**config.mk**
```make
export PLATFORM = asap7
export DESIGN_NAME = uart_tx_io
export DESIGN_NICKNAME = d
export VERILOG_FILES = /design/src/rtl/uart_tx_io_pkg.sv /design/src/rtl/uart_tx_io_byte_fifo.sv /design/src/rtl/uart_tx_io.sv
export SDC_FILE = /design/constraint.sdc
export NUM_CORES = 1
export LEC_CHECK = 0
export ABC_AREA = 1
export BUFFER_PORTS_ARGS = -buffer_cell BUFx2_ASAP7_75t_R
export CAP_MARGIN = 25
export CORE_MARGIN = 1
export CORE_UTILIZATION = 62
export CORNER = WC
export DETAILED_ROUTE_END_ITERATION = 6
export MAX_ROUTING_LAYER = M5
export PLACE_DENSITY_LB_ADDON = 0.3
export SYNTH_ARGS = -nofsm -noshare
export SYNTH_HDL_FRONTEND = slang
export SYNTH_SLANG_ARGS = --single-unit
```
**constraint.sdc**
```tcl
# times in ps, capacitances in fF
create_clock -name clock -period 680 [get_ports clock]
set_input_delay 136 -clock clock [delete_from_list [all_inputs] [get_ports clock]]
set_output_delay 136 -clock clock [all_outputs]
set_load 5 [all_outputs]
```
**src/rtl/uart_tx_io_pkg.sv**
```systemverilog
// Shared definitions for the memory-mapped UART transmit path.
package uart_tx_io_pkg;

   typedef enum logic [1:0] {
      IDLE  = 2'd0,
      START = 2'd1,
      DATA  = 2'd2,
      STOP  = 2'd3
   } tx_state_t;

   // Bit positions inside the status word returned on IO reads.
   localparam int ST_BUSY  = 0;
   localparam int ST_EMPTY = 1;
   localparam int ST_FULL  = 2;
   localparam int ST_OVF   = 3;

   // Clock cycles per serial bit, rounded to nearest.
   function automatic int calc_div(input int clk_hz, input int baud);
      return (clk_hz + baud / 2) / baud;
   endfunction

endpackage

```
**src/rtl/uart_tx_io_byte_fifo.sv**
```systemverilog
// Synchronous byte FIFO with registered full/empty flags.
// Also intended for the receive-side IO path.
module byte_fifo
   import uart_tx_io_pkg::*;
#(
   parameter int DEPTH = 8
) (
   input  logic                     clock,
   input  logic                     reset,
   input  logic                     push,
   input  logic                     pop,
   input  logic [7:0]               wdata,
   output logic [7:0]               rdata,
   output logic                     full,
   output logic                     empty,
   output logic [$clog2(DEPTH):0]   count
);

   localparam int PW = $clog2(DEPTH);
   localparam int CW = PW + 1;

   logic [7:0]    mem [DEPTH];
   logic [PW-1:0] wr_ptr;
   logic [PW-1:0] rd_ptr;
   logic [CW-1:0] count_n;
   logic          do_push;
   logic          do_pop;

   // A write into a full FIFO is dropped even if a pop happens the same cycle.
   assign do_push = push && !full;
   assign do_pop  = pop && !empty;
   assign rdata   = mem[rd_ptr];

   // Occupancy after this cycle's push/pop.
   always_comb begin
      count_n = count;
      case ({do_push, do_pop})
         2'b10:   count_n = count + CW'(1);
         2'b01:   count_n = count - CW'(1);
         default: count_n = count;
      endcase
   end

   // Storage array; no reset needed since reads are gated by empty.
   always_ff @(posedge clock) begin
      if (do_push) mem[wr_ptr] <= wdata;
   end

   // Pointers wrap naturally at the power-of-two depth; flags are registered.
   always_ff @(posedge clock or posedge reset) begin
      if (reset) begin
         wr_ptr <= '0;
         rd_ptr <= '0;
         count  <= '0;
         full   <= 1'b0;
         empty  <= 1'b1;
      end else begin
         if (do_push) wr_ptr <= wr_ptr + PW'(1);
         if (do_pop)  rd_ptr <= rd_ptr + PW'(1);
         count <= count_n;
         full  <= (count_n == CW'(DEPTH));
         empty <= (count_n == '0);
      end
   end

endmodule

```
**src/rtl/uart_tx_io.sv**
```systemverilog
// Memory-mapped 8N1 UART transmitter: IO writes fill a FIFO, the FSM drains it.
//
// state | meaning
// IDLE  | line high, waiting for a byte in the FIFO
// START | start bit (low) for one bit time
// DATA  | eight data bits, LSB first
// STOP  | stop bit (high); chains straight into START if more data is queued
module uart_tx_io
   import uart_tx_io_pkg::*;
#(
   parameter int CLK_HZ     = 23_000_000,
   parameter int BAUD       = 128_000,
   parameter int FIFO_DEPTH = 8
) (
   input  logic       clock,
   input  logic       reset,
   input  logic       wr_en,
   input  logic [7:0] wdata,
   input  logic       clr_ovf,
   output logic [3:0] status,
   output logic       tx
);

   localparam int DIV = calc_div(CLK_HZ, BAUD);
   localparam int TW  = $clog2(DIV);
   localparam int CW  = $clog2(FIFO_DEPTH) + 1;
   localparam logic [TW-1:0] BIT_LAST = TW'(DIV - 1);

   tx_state_t     state_q, state_n;
   logic [TW-1:0] timer_q, timer_n;
   logic [2:0]    bit_q, bit_n;
   logic [7:0]    shreg_q, shreg_n;
   logic          tx_q, tx_n;
   logic          ovf_q;
   logic          pop;
   logic          have_data;
   logic [7:0]    fifo_rdata;
   logic          fifo_full;
   logic          fifo_empty;
   logic [CW-1:0] fifo_count;

   byte_fifo #(.DEPTH(FIFO_DEPTH)) u_fifo (
      .clock (clock),
      .reset (reset),
      .push  (wr_en),
      .pop   (pop),
      .wdata (wdata),
      .rdata (fifo_rdata),
      .full  (fifo_full),
      .empty (fifo_empty),
      .count (fifo_count)
   );

   assign have_data = (fifo_count != '0);
   assign tx        = tx_q;

   assign status[ST_BUSY]  = (state_q != IDLE);
   assign status[ST_EMPTY] = fifo_empty;
   assign status[ST_FULL]  = fifo_full;
   assign status[ST_OVF]   = ovf_q;

   // Serializer registers; tx comes straight from a flop.
   always_ff @(posedge clock or posedge reset) begin
      if (reset) begin
         state_q <= IDLE;
         timer_q <= '0;
         bit_q   <= '0;
         shreg_q <= '0;
         tx_q    <= 1'b1;
      end else begin
         state_q <= state_n;
         timer_q <= timer_n;
         bit_q   <= bit_n;
         shreg_q <= shreg_n;
         tx_q    <= tx_n;
      end
   end

   // Next state, bit timer reload and line level; tx_n is the level for the coming bit.
   always_comb begin
      state_n = state_q;
      timer_n = (timer_q == '0) ? '0 : timer_q - TW'(1);
      bit_n   = bit_q;
      shreg_n = shreg_q;
      tx_n    = tx_q;
      pop     = 1'b0;
      case (state_q)
         IDLE: begin
            tx_n = 1'b1;
            if (have_data) begin
               pop     = 1'b1;
               shreg_n = fifo_rdata;
               tx_n    = 1'b0;
               timer_n = BIT_LAST;
               state_n = START;
            end
         end
         START: begin
            if (timer_q == '0) begin
               state_n = DATA;
               timer_n = BIT_LAST;
               bit_n   = 3'd0;
               tx_n    = shreg_q[0];
               shreg_n = {1'b0, shreg_q[7:1]};
            end
         end
         DATA: begin
            if (timer_q == '0) begin
               timer_n = BIT_LAST;
               if (bit_q == 3'd7) begin
                  state_n = STOP;
                  tx_n    = 1'b1;
               end else begin
                  bit_n   = bit_q + 3'd1;
                  tx_n    = shreg_q[0];
                  shreg_n = {1'b0, shreg_q[7:1]};
               end
            end
         end
         STOP: begin
            if (timer_q == '0) begin
               if (have_data) begin
                  pop     = 1'b1;
                  shreg_n = fifo_rdata;
                  tx_n    = 1'b0;
                  timer_n = BIT_LAST;
                  state_n = START;
               end else begin
                  tx_n    = 1'b1;
                  state_n = IDLE;
               end
            end
         end
         default: state_n = IDLE;
      endcase
   end

   // Sticky overflow; a dropped write wins over a simultaneous clear.
   always_ff @(posedge clock or posedge reset) begin
      if (reset)                      ovf_q <= 1'b0;
      else if (wr_en && fifo_full)    ovf_q <= 1'b1;
      else if (clr_ovf)               ovf_q <= 1'b0;
   end

endmodule

```
# Word-level counts from Yosys, hierarchy flattened
# Memory sizes are Yosys's and may differ from the RTL's.
# Cells that the tools add are included.
# totals
ff_bits	35
ram_bits	64
inputBits	12
wordCells	84
memories	1
# classes
n_addsub	6
n_eq_ne	13
muxes	36
reduce_logical	17
# mem_list
name	depth	width	rd	rd_clocked_by_memory_dff	write_ports	line_no	source
u_fifo.mem	8	8	1	0	1	uart_tx_io_byte_fifo.sv:22	logic [7:0] mem [DEPTH];
# ops
cell	n
2-to-1 mux 8 bit	9
case mux 8 bit (4 select lines)	1
case mux 8 bit (3 select lines)	1
2-to-1 mux 1 bit	12
!= test 2 bit (second input constant)	6
2-to-1 mux 2 bit	5
adder 3 x 1 -> 3 bit (second input constant)	3
2-to-1 mux 3 bit	3
zero test 8 bit	1
case mux 2 bit (4 select lines)	1
case mux 4 bit (2 select lines)	1
AND reduction 4 bit	2
subtractor 8 x 1 -> 8 bit (second input constant)	1
== test 2 bit (second input constant)	3
case mux 3 bit (2 select lines)	1
nonzero test 2 bit	3
AND reduction 5 bit	1
adder 4 x 1 -> 4 bit (second input constant)	1
== test 2 x 1 -> 1 bit (second input constant)	2
== test 4 bit (second input constant)	1
zero test 4 bit	1
case mux 1 bit (4 select lines)	1
nonzero test 4 bit	1
subtractor 4 x 1 -> 4 bit (second input constant)	1
7 further kinds	10

# Depth between registers and ports, before layout
# Gate-level depths: netlist of run 1.
# depth
depth_word	8
ltp_mapped	13

# Modules after synthesis
# Synthesis of run 1 repeated with hierarchy kept, for this count alone.
# unflattened
cells_unflattened	556
hier_area_um2	77.361
# modules_own_cells
mod	n_inst	cells_per_inst	area_each_um2	seq_area_each_um2
byte_fifo	1	378	53.815	23.211
uart_tx_io	1	178	23.547	8.719

# Worst setup path before layout of run 1
# No wires, ideal clock.
# synth_timing
path_kind	register -> register
startpoint	register state_q[1]
endpoint	register u_fifo.empty
setup_ps	36.7
t_arrival_ps	550.7
setup_slack_ps	92.7
stages_incl_launch_ff	12
path_buffers	0
synth_period_minus_slack_ps	587.3
cell_sequence	DFFASRHQNx1 AND2x4 OAI21x1 OAI21x1 NAND3x2 FAx1 INVx1 NOR2x1 NAND2x1 OAI21x1 XOR2x2 NOR3x1
# synth_via
elab_chain_cells	6
# synth_rtl
item	line_no	source
start: declaration	uart_tx_io.sv:29	tx_state_t state_q, state_n;
start signal: assignment	uart_tx_io.sv:71	state_q <= state_n;
== test 2 bit / zero test 2 bit (equally long branches)	uart_tx_io.sv:87	case (state_q)
case mux 1 bit (2 select lines) (*)	uart_tx_io.sv:87	
logical AND 1 bit (*)	uart_tx_io_byte_fifo.sv:31	assign do_pop = pop && !empty;
== test 2 x 1 -> 1 bit / == test 2 bit (equally long branches)	uart_tx_io_byte_fifo.sv:37	case ({do_push, do_pop})
case mux 4 bit (2 select lines) (*)	uart_tx_io_byte_fifo.sv:37	
named net u_fifo.count_n[3]	uart_tx_io_byte_fifo.sv:25	logic [CW-1:0] count_n;
zero test 4 bit (*)	uart_tx_io_byte_fifo.sv:62	empty <= (count_n == '0);
end signal: assignment	uart_tx_io_byte_fifo.sv:62	
end: declaration	uart_tx_io_byte_fifo.sv:15	output logic empty,
# The timed path passes the listed nets; every way through them passes the cells marked *.
# A chain may end at the register's enable or synchronous reset.

# Worst setup path after layout of run 1
# layout_timing
startpoint	register state_q[0]
endpoint	register u_fifo.empty
# The elaborated chain is that of the path after synthesis.

==> results of run 1 <==
cell families after synthesis:
logic type / Yosys count
DFF: 99
xor gates and xnor gates: 10
and+or+nand+nor: 154
other: 1
buffers and inverters: 118
adders and majority gates: 1
AOI/OAI and AO/OA: 170
layer usage:
metal  up-vias  global-route usage (%)  part of all wire (%)
M1        1802                       -                     -
M6           0                       -                     0
M4          22                   2.954                   7.4
M2        2552                   20.83                    39
M3         200                   19.54                    52
M7           -                       -                     0
M5           0                   2.042                   1.8
where the power goes:
| part | switching [uW] | internal (uW) |
|---|---|---|
| clock network | 48.5 | 30.8 |
| registers | 32.2 | 211 |
| logic | 84.3 | 83.4 |
| total | 165 | 326 |
sequential cells by signal, indices dropped and copies added, names as in the netlist:
name and count:
u_fifo.count 4, u_fifo.rd_ptr 3, bit_q 3, timer_q 8
state_q 2, u_fifo.wr_ptr 3, shreg_q 8, u_fifo.full 1
ovf_q 1, tx 1, u_fifo.mem 64, u_fifo.empty 1
through the flow:
step,total power (uW),hold WS (ps),std cells
finish,491.3,65.14,671
floorplan,399.9,79.46,587
detailed placement,416.6,83.14,655
global route,507.8,58.74,671
global placement,412.2,81.57,655
CTS,491.9,62.05,671
worst max-delay path, delay by kind of cell, from the launching register on:
family / cells / cell delay (ps)
AO/OA/AOI/OAI: 3 / 101
XOR/XNOR: 1 / 48
adder cells (fa/ha/maj): 1 / 66
buffers and inverters: 1 / 51
flip-flops: 1 / 134
AND/OR/NAND/NOR: 5 / 214
cells in the final DEF, fill, tap and decap left out, types with 3 or more instances in the layout:
cell type and instances:
AO21x1 108, NAND2x1 23, AND3x1 7, DFFHQNx1 64
NOR3x1 6, OA21x2 20, OAI22x1 3, BUFx2 18
AO221x1 8, TIEHIx1 35, DFFASRHQNx1 35, AO22x1 5
AND2x2 6, NAND3x1 3, NOR2x1 93, OR3x1 8
AOI22x1 4, AOI21x1 11, BUFx4 9, OAI21x1 8
XOR2x2 8, INVx1 88
worst max path at each step:
stage	endpoint	depth (start not counted)
floorplan	u_fifo.empty$_DFF_PP1_	11
global placement	u_fifo.empty$_DFF_PP1_	11
detailed placement	u_fifo.empty$_DFF_PP1_	11
CTS	u_fifo.empty$_DFF_PP1_	11
global route	u_fifo.empty$_DFF_PP1_	11
finish	u_fifo.empty$_DFF_PP1_	11
layout make-up:
| cell class | count | area [um^2] | area share (%) |
|---|---|---|---|
| clock inverters | 5 | 0.7582 | 0.9914 |
| tie cells | 35 | 1.531 | 2.002 |
| inverters | 90 | 3.966 | 5.186 |
| multi-input cells | 335 | 33.43 | 43.72 |
| repair buffers | 18 | 1.312 | 1.716 |
| well taps | 78 | 2.274 | 2.974 |
| flip-flops and latches | 99 | 31.93 | 41.75 |
| clock buffers | 11 | 1.268 | 1.659 |
==> run metrics, run 1 <==
cell area after placement approximately 74 um^2; combinational family with the most area after synthesis compound AO/OA/AOI/OAI gates; sequential element share of the synthesized area 44.65%; vertical extent of the die approximately 13 um; clock buffers created by TritonCTS 9; # hold bufs at CTS 0; CTS clock-pin slew for the worst setup and hold paths ~44 ps; ratio of routed vias to standard cells roughly 7; clock sink count 99; arithmetic-cell share of the synthesized area counting full adders, half adders and majority gates less than 1%; startpoint of the worst setup timing path state_q[0]$_DFFE_PP0P_; floorplan die width about 13 um; shortest clock period the worst path allows after layout around 640 ps; gpl congestion about 0.57; number of inserted diodes 0; remaining max-slew budget at the tightest pin 20.20%; routed wl M3 approximately 620 um; type of the worst min-delay path input port to flip-flop; leading cell types by total area after synthesis DFFHQNx1 (26%), DFFASRHQNx1 (19%), AO21x1 (13%); Detailed Route WL between 1 and 1.5 mm; slowest cell on the critical path DFFASRHQNx1; clock skew approximately 8.5 ps; worst vdd rail ir drop between 3 and 4 mV; terminating pin of the worst hold path ovf_q$_DFFE_PP0P_; Pwr Density around 6400 nW/um^2; share of flip-flops with an asynchronous set or reset after synthesis 35.35%; clock tree from TritonCTS built; top cell type by total area after synthesis DFFHQNx1; share of cells above drive strength 1 around 14%; Yosys warning count 1; number of routed nets with antenna violations 0; Iteration-0 DRC Markers ~110; CP Cell Sequence AND2x4, OAI21x1, OAI21x1, NAND3x2, FAx1, INVx1, NOR2x1, NAND2x1, OAI21x1, XOR2x2, NOR3x1; Synth-to-Final Area Change 6.932%; Worst-Skew Late Latency approximately 100 ps; Buffers on Ports 16; dominant cell by count in the synthesized netlist AO21x1; total routing usage reported by global routing between 10% and 20%; count of buffers added by post-CTS timing repair for setup 0; post-synthesis cell area approximately 70 um^2; simple-gate area share of the yosys netlist 20.47%; Worst Path Class, Setup flip-flop to flip-flop; Compound-Gate Fraction of Synth Area 23.75%; # resized after CTS 0; starting utilization of the core area a little under two thirds; register bit total from synthesis a little under 100; DRT M2 WL roughly 470 um; highest clock rate 1.551 GHz; largest net degree at the start of global routing 36; XOR/XNOR share of the synthesized area between 2 and 2.5%; worst endpoint data arrival time between 700 and 800 ps; average instance area after synthesis between 0.1 and 0.15 um^2; RSZ-0062 raised after global routing no; final max-slew violation count 0; post-layout worst setup margin 35.13 ps; number of nets in the final layout roughly 600; buffer depth of the longest clock path 2; Finished Core Util 67.92%; transition at the pin with the smallest max-transition slack between 200 and 300 ps; most used cell along the critical path OAI21x1; CP startpoint kind flip-flop; terminus of the critical flop-to-flop path u_fifo.empty$_DFF_PP1_; number of fillers in the final layout about 600; total die area about 160 um^2; IO Count 17; leakage power of the design 0.8087 uW; final count of negative-setup-slack endpoints 0; Cells on Worst Hold Path 3; fin area about 76 um^2; # Max-Cap Violations 0; most instantiated cells after synthesis AO21x1 (108), NOR2x1 (93), INVx1 (89); worst setup slack before clock tree synthesis between 30 and 40 ps; residual overflow from global routing 0; number of iterations in the first detailed-routing pass 3; H-Tree Depth 3; final routed wire length divided by cell count roughly 1.8 um; Critical Path Fanout Max 8; part of the cycle the worst path needs a little over nine tenths; reg2reg path depth 11; vias post-DR 4576; wire length of the first global-routing pass around 2 mm; sum of negative setup slack 0 ps; area fraction of the dominant cell type after synthesis a little over a quarter; most instantiated flip-flop cell in the synthesis netlist DFFHQNx1; origin of the worst min-delay path clr_ovf; DRC 0; outcome completed; CP endpoint kind flip-flop; number of distinct library cell variants in the gate-level netlist after synthesis 35; peak per-stage delay on the critical path 134 ps; Crit Reg-Reg Startpoint state_q[0]$_DFFE_PP0P_; hold violation count in the final report 0; M4 layer wire length in the routed design slightly below 90 um; setup slack of the worst register-to-register path about 35 ps; Cell Rows 39; vias in the first global route about 4300; required time reported for the critical path endpoint 751 ps; Root Buffer Master BUFx4; HPWL Detailed 827.8 um; Syn Inst Count approximately 550; core area between 100 and 150 um^2
No activity file was read; power rests on OpenSTA's default activity.
==> inputs of run 2 (changes only) <==
--- a/config.mk
+++ b/config.mk
@@ -6,7 +6,7 @@
 export NUM_CORES = 1
 export LEC_CHECK = 0
 export ABC_AREA = 1
-export BUFFER_PORTS_ARGS = -buffer_cell BUFx2_ASAP7_75t_R
+export BUFFER_PORTS_ARGS = -buffer_cell BUFx4_ASAP7_75t_R
 export CAP_MARGIN = 25
 export CORE_MARGIN = 1
 export CORE_UTILIZATION = 62
==> run metrics, run 2 (same netlist as run 1, synthesis figures left out) <==
CP Cell Sequence AND2x4, OAI21x1, OAI21x1, NAND3x2, FAx1, INVx1, NOR2x1, NAND2x1, OAI21x1, XOR2x2, NOR3x1 (unchanged); count of buffer and inverter cells on the critical path 1 (unchanged); sum of negative setup slack 0 ps (unchanged); setup slack of the worst register-to-register path 38 ps (was 35 ps); number of nets in the final layout 601 (unchanged); cell area after placement 74.91 um^2 (was 74.45 um^2); type of the worst min-delay path input port to flip-flop (unchanged); slowest cell on the critical path DFFASRHQNx1 (unchanged); CTS clock-pin slew for the worst setup and hold paths 41 ps (was 44 ps); Crit Reg-Reg Startpoint state_q[0]$_DFFE_PP0P_ (unchanged); terminating pin of the worst hold path ovf_q$_DFFE_PP0P_ (unchanged); largest net degree at the start of global routing 22 (was 36); most used cell along the critical path OAI21x1 (unchanged); core area 112.6 um^2 (unchanged); number of stages on the worst setup path 11 (unchanged); most common library cell in the layout ignoring fill and taps AO21x1 (unchanged); leakage power of the design 0.8239 uW (was 0.8087 uW); Iteration-0 DRC Markers 99 (was 108); final routed wire length divided by cell count 1.742 um (was 1.790 um); total routing usage reported by global routing 12.04% (was 12.14%); category of cells accounting for the largest share of critical-path delay simple AND/OR/NAND/NOR gates (unchanged); worst vdd rail ir drop 2.971 mV (was 3.006 mV); # resized after CTS 0 (unchanged); RSZ-0062 raised after global routing no (unchanged); Cells on Worst Hold Path 3 (unchanged); leading cell types in the layout, fill and taps excluded AO21x1 (108), NOR2x1 (93), INVx1 (88) (unchanged); final max-slew violation count 0 (unchanged); Pwr Density 6383 nW/um^2 (was 6425 nW/um^2); # hold bufs at CTS 0 (unchanged); wire length of the first global-routing pass 1.953 mm (was 1.968 mm); vias post-DR 4480 (was 4576); share of cells above drive strength 1 13.83% (unchanged); highest clock rate 1.558 GHz (was 1.551 GHz); vias in the first global route 4159 (was 4276); count of buffers added by post-CTS timing repair for setup 0 (unchanged); area used by sequential logic in the layout 31.93 um^2 (unchanged); Worst Path Class, Setup flip-flop to flip-flop (unchanged); Worst-Skew Late Latency 97 ps (was 100 ps); clock sink count 99 (unchanged); clock skew 7.089 ps (was 8.459 ps); DRC 0 (unchanged); final count of negative-setup-slack endpoints 0 (unchanged); Synth-to-Final Area Change 7.258% (was 6.932%); number of fillers in the final layout 572 (was 604); worst endpoint data arrival time 710 ps (was 715 ps); clock tree from TritonCTS built (unchanged); fin area 76.71 um^2 (was 76.47 um^2); largest registers u_fifo.mem (64), shreg_q (8), timer_q (8) (unchanged); terminus of the critical flop-to-flop path u_fifo.empty$_DFF_PP1_ (unchanged); Root Buffer Master BUFx4 (unchanged); reg2reg path depth 11 (unchanged); total die area 162.3 um^2 (unchanged); HPWL Detailed 825.2 um (was 827.8 um); transition at the pin with the smallest max-transition slack 265.3 ps (was 255.4 ps); number of routed nets with antenna violations 0 (unchanged); outcome completed (unchanged); shortest clock period the worst path allows after layout 642.0 ps (was 644.9 ps); gpl congestion 0.5850 (was 0.5701); required time reported for the critical path endpoint 748 ps (was 751 ps); IO Count 17 (unchanged); number of iterations in the first detailed-routing pass 5 (was 3); residual overflow from global routing 0 (unchanged); clock buffers created by TritonCTS 9 (unchanged); part of the cycle the worst path needs 94.42% (was 94.83%); peak per-stage delay on the critical path 133 ps (was 134 ps); register with the most flip-flops u_fifo.mem (unchanged); origin of the worst min-delay path clr_ovf (unchanged); ratio of routed vias to standard cells 6.677 (was 6.820); H-Tree Depth 3 (unchanged); # Max-Cap Violations 0 (unchanged); hold violation count in the final report 0 (unchanged); floorplan die width 12.74 um (unchanged); Buffers on Ports 16 (unchanged); CP endpoint kind flip-flop (unchanged); Critical Path Fanout Max 8 (unchanged); buffer depth of the longest clock path 2 (unchanged); flip-flop count of the largest register, all copies and words added 64 (unchanged); starting utilization of the core area 63.52% (unchanged); CP startpoint kind flip-flop (unchanged); final worst hold slack 75.93 ps (was 65.14 ps); vertical extent of the die 12.74 um (unchanged); Cell Rows 39 (unchanged); area of the multi-input gates 33.43 um^2 (unchanged); remaining max-slew budget at the tightest pin 17.08% (was 20.20%); number of inserted diodes 0 (unchanged); Detailed Route WL 1.169 mm (was 1.201 mm)
==> run 2: cell count changes in the layout (fill, tap and decap cells not counted) <==
cell          previous run  this run
CKINVDCx6p67             1         0
BUFx8                    2         1
BUFx4                    9        25
INVx3                    1         3
INVx6                    2         0
BUFx10                   0         2
BUFx2                   18         3
INVx5                    1         0
==> run 2: worst max-delay path by stage <==
stage / startpoint / endpoint / slack (ps)
floorplan: state_q[1]$_DFFE_PP0P_ / u_fifo.empty$_DFF_PP1_ / 93
global placement: state_q[0]$_DFFE_PP0P_ / u_fifo.empty$_DFF_PP1_ / 62
detailed placement: state_q[0]$_DFFE_PP0P_ / u_fifo.empty$_DFF_PP1_ / 40
CTS: state_q[0]$_DFFE_PP0P_ / u_fifo.empty$_DFF_PP1_ / 36
global route: state_q[0]$_DFFE_PP0P_ / u_fifo.empty$_DFF_PP1_ / 12
finish: state_q[0]$_DFFE_PP0P_ / u_fifo.empty$_DFF_PP1_ / 38
==> run 2: layout make-up <==
| type | instances | area share (%) |
|---|---|---|
| multi-input cells | 335 | 43.58 |
| flip-flops and latches | 99 | 41.63 |
| inverters | 90 | 5.170 |
| well taps | 78 | 2.965 |
| repair buffers | 18 | 2.319 |
| clock buffers | 13 | 2.053 |
| tie cells | 35 | 1.996 |
| clock inverters | 3 | 0.2851 |
==> run 2: where the power goes <==
group	total [uW]	internal (uW)	switching, uW
clock network	77.8	34.7	43.1
registers	244	212	31.9
logic	168	84.4	83.1
==> run 2: worst register-to-register path, delay by kind of cell, from the launching register on <==
family / cells / stage delay, ps
AO/OA/AOI/OAI: 3 / 105
XOR/XNOR: 1 / 48
adder cells (fa/ha/maj): 1 / 65
buffers and inverters: 1 / 52
flip-flops: 1 / 133
AND/OR/NAND/NOR: 5 / 212
==> run 2: through the flow <==
step                      power, uW  std cells  setup WS [ps]  utilization (%)
after floorplan               399.9        587          92.66                -
after global placement        413.1        655          61.71            66.54
after detailed placement      416.4        655          39.69            66.54
after CTS                     490.6        671          35.84            68.13
after global routing          507.6        671          12.46            68.13
final                         489.6        671          37.98            68.13
==> run 2: routing by layer <==
metal  routed length (um)  track usage (%)
M7                      0                -
M6                      0                -
M5                     23            2.975
M4                     94            1.733
M3                    599            18.74
M2                    452            21.68
==> inputs of run 3 (changes only) <==
--- a/config.mk
+++ b/config.mk
@@ -14,6 +14,7 @@
 export DETAILED_ROUTE_END_ITERATION = 6
 export MAX_ROUTING_LAYER = M5
 export PLACE_DENSITY_LB_ADDON = 0.3
+export REMOVE_ABC_BUFFERS = 1
 export SYNTH_ARGS = -nofsm -noshare
 export SYNTH_HDL_FRONTEND = slang
 export SYNTH_SLANG_ARGS = --single-unit
==> run metrics, run 3 (same netlist as run 1, synthesis figures left out) <==
most used cell along the critical path NOR2x1 (was OAI21x1); vertical extent of the die 12.74 um (unchanged); outcome completed (unchanged); CP startpoint kind flip-flop (unchanged); peak per-stage delay on the critical path 125 ps (was 133 ps); total routing usage reported by global routing 12.03% (was 12.04%); slowest cell on the critical path DFFASRHQNx1 (unchanged); Pwr Density 6510 nW/um^2 (was 6383 nW/um^2); worst setup slack before clock tree synthesis 53.30 ps (was 39.69 ps); leakage power of the design 0.8502 uW (was 0.8239 uW); Iteration-0 DRC Markers 107 (was 99); Detailed Route WL 1.156 mm (was 1.169 mm); starting utilization of the core area 63.52% (unchanged); final count of negative-setup-slack endpoints 0 (unchanged); transition at the pin with the smallest max-transition slack 246.5 ps (was 265.3 ps); vias in the first global route 4319 (was 4159); most common library cell in the layout ignoring fill and taps AO21x1 (unchanged); final worst hold slack 72.76 ps (was 75.93 ps); Cell Rows 39 (unchanged); DRC 0 (unchanged); CP endpoint kind flip-flop (unchanged); number of nets in the final layout 606 (was 601); ratio of routed vias to standard cells 6.670 (was 6.677); Root Buffer Master BUFx4 (unchanged); # hold bufs at CTS 0 (unchanged); number of placed cells counting well taps 660 (was 655); flip-flop count of the largest register, all copies and words added 64 (unchanged); area used by sequential logic in the layout 31.93 um^2 (unchanged); clock skew 8.461 ps (was 7.089 ps); gpl congestion 0.5827 (was 0.5850); type of the worst min-delay path input port to flip-flop (unchanged); vias post-DR 4509 (was 4480); IO Count 17 (unchanged); area of the multi-input gates 33.43 um^2 (unchanged); hold violation count in the final report 0 (unchanged); CTS clock-pin slew for the worst setup and hold paths 48 ps (was 41 ps); largest net degree at the start of global routing 36 (was 22); leading cell types in the layout, fill and taps excluded AO21x1 (108), NOR2x1 (93), INVx1 (88) (unchanged); residual overflow from global routing 0 (unchanged); highest clock rate 1.585 GHz (was 1.558 GHz); total die area 162.3 um^2 (unchanged); Worst Path Class, Setup flip-flop to flip-flop (unchanged); number of routed nets with antenna violations 0 (unchanged); count of placed standard cells in the final layout, fillers left out 676 (was 671); RSZ-0062 raised after global routing no (unchanged); remaining max-slew budget at the tightest pin 22.98% (was 17.08%); number of inserted diodes 0 (unchanged); worst endpoint data arrival time 701 ps (was 710 ps); number of iterations in the first detailed-routing pass 4 (was 5); sum of negative setup slack 0 ps (unchanged); Buffers on Ports 16 (unchanged); H-Tree Depth 3 (unchanged); CP Cell Sequence NAND2x1, NOR2x1, NOR2x1, NAND3x2, FAx1, INVx1, NOR2x1, NAND2x1, OAI21x1, XOR2x2, NOR3x1 (was AND2x4, OAI21x1, OAI21x1, NAND3x2, FAx1, INVx1, NOR2x1, NAND2x1, OAI21x1, XOR2x2, NOR3x1); Critical Path Fanout Max 6 (was 8); part of the cycle the worst path needs 92.78% (was 94.42%); count of buffer and inverter cells on the critical path 1 (unchanged); buffer depth of the longest clock path 2 (unchanged); share of cells above drive strength 1 14.55% (was 13.83%); HPWL Detailed 828.7 um (was 825.2 um); required time reported for the critical path endpoint 750 ps (was 748 ps); register with the most flip-flops u_fifo.mem (unchanged); category of cells accounting for the largest share of critical-path delay simple AND/OR/NAND/NOR gates (unchanged); shortest clock period the worst path allows after layout 630.9 ps (was 642.0 ps); Synth-to-Final Area Change 9.521% (was 7.258%); number of fillers in the final layout 602 (was 572); # Max-Cap Violations 0 (unchanged); worst vdd rail ir drop 3.098 mV (was 2.971 mV); core area 112.6 um^2 (unchanged); count of buffers added by post-CTS timing repair for setup 0 (unchanged); floorplan die width 12.74 um (unchanged); clock buffers created by TritonCTS 9 (unchanged); final max-slew violation count 0 (unchanged); clock tree from TritonCTS built (unchanged); Worst-Skew Late Latency 100 ps (was 97 ps); post-layout worst setup margin 49.08 ps (was 37.98 ps); # resized after CTS 0 (unchanged); final routed wire length divided by cell count 1.710 um (was 1.742 um); largest registers u_fifo.mem (64), shreg_q (8), timer_q (8) (unchanged); clock sink count 99 (unchanged); wire length of the first global-routing pass 1.956 mm (was 1.953 mm)
## run 3: changes by cell type in the layout (fill, tap and decap cells not counted), sizes merged
cell and change:
CKINVDC +3, INV -2, BUF +4
## run 3: worst paths after layout
path | from | to | slack [ps] | cells after the start
worst min register to register | shreg_q[6]$_DFFE_PP0P_ | shreg_q[6]$_DFFE_PP0P_ | 82 | 1
worst max register to register | u_fifo.count[0]$_DFF_PP0_ | u_fifo.empty$_DFF_PP1_ | 49 | 11
worst min-delay path | clr_ovf | ovf_q$_DFFE_PP0P_ | 73 | 3
max in group asynchronous | reset | tx$_DFFE_PP1P_ | 466 | 2
min in group asynchronous | reset | u_fifo.count[2]$_DFF_PP0_ | 103 | 2
worst max-delay path | u_fifo.count[0]$_DFF_PP0_ | u_fifo.empty$_DFF_PP1_ | 49 | 11
## run 3: report_power, final
part,internal (uW),leakage (uW),switching [uW]
Combinational,84.3,0.530,83.6
Sequential,211,0.274,32.1
Clock,48.0,0.0453,49.6
## run 3: through the flow
step / utilization [%] / power, uW / area [um^2]
final: 69.57 / 509.9 / 78.32
after floorplan: - / 395.5 / 70.84
after global placement: 66.86 / 413.1 / 75.28
after CTS: 69.57 / 511.4 / 78.32
after detailed placement: 66.86 / 416.4 / 75.28
after global routing: 69.57 / 528.6 / 78.32
## run 3: routing by layer
layer	share of wire [%]	global-route usage, %	vias up	wire length (um)
M1	-	-	1812	-
M2	38	20.55	2475	438
M3	52	19.49	192	602
M4	7.8	2.417	30	90
M5	2.1	2.471	0	24
M6	0	-	0	0
M7	0	-	-	0
## run 3: area by class of cell
| cell class | count | area share [%] |
|---|---|---|
| clock inverter | 4 | 1.452 |
| clock buffer | 12 | 2.439 |
| timing repair buffer | 23 | 2.736 |
| tie | 35 | 1.955 |
| multi-input combinational | 335 | 42.68 |
| inverter | 90 | 5.063 |
| sequential | 99 | 40.77 |
| tap | 78 | 2.904 |
## run 3: worst reg2reg max path: cells and delay by family (launching register included)
family / cells / stage delay [ps]
buffers and inverters: 1 / 53
adder cells (fa/ha/maj): 1 / 64
flip-flops: 1 / 125
XOR/XNOR: 1 / 48
AO/OA/AOI/OAI: 1 / 26
AND/OR/NAND/NOR: 7 / 284
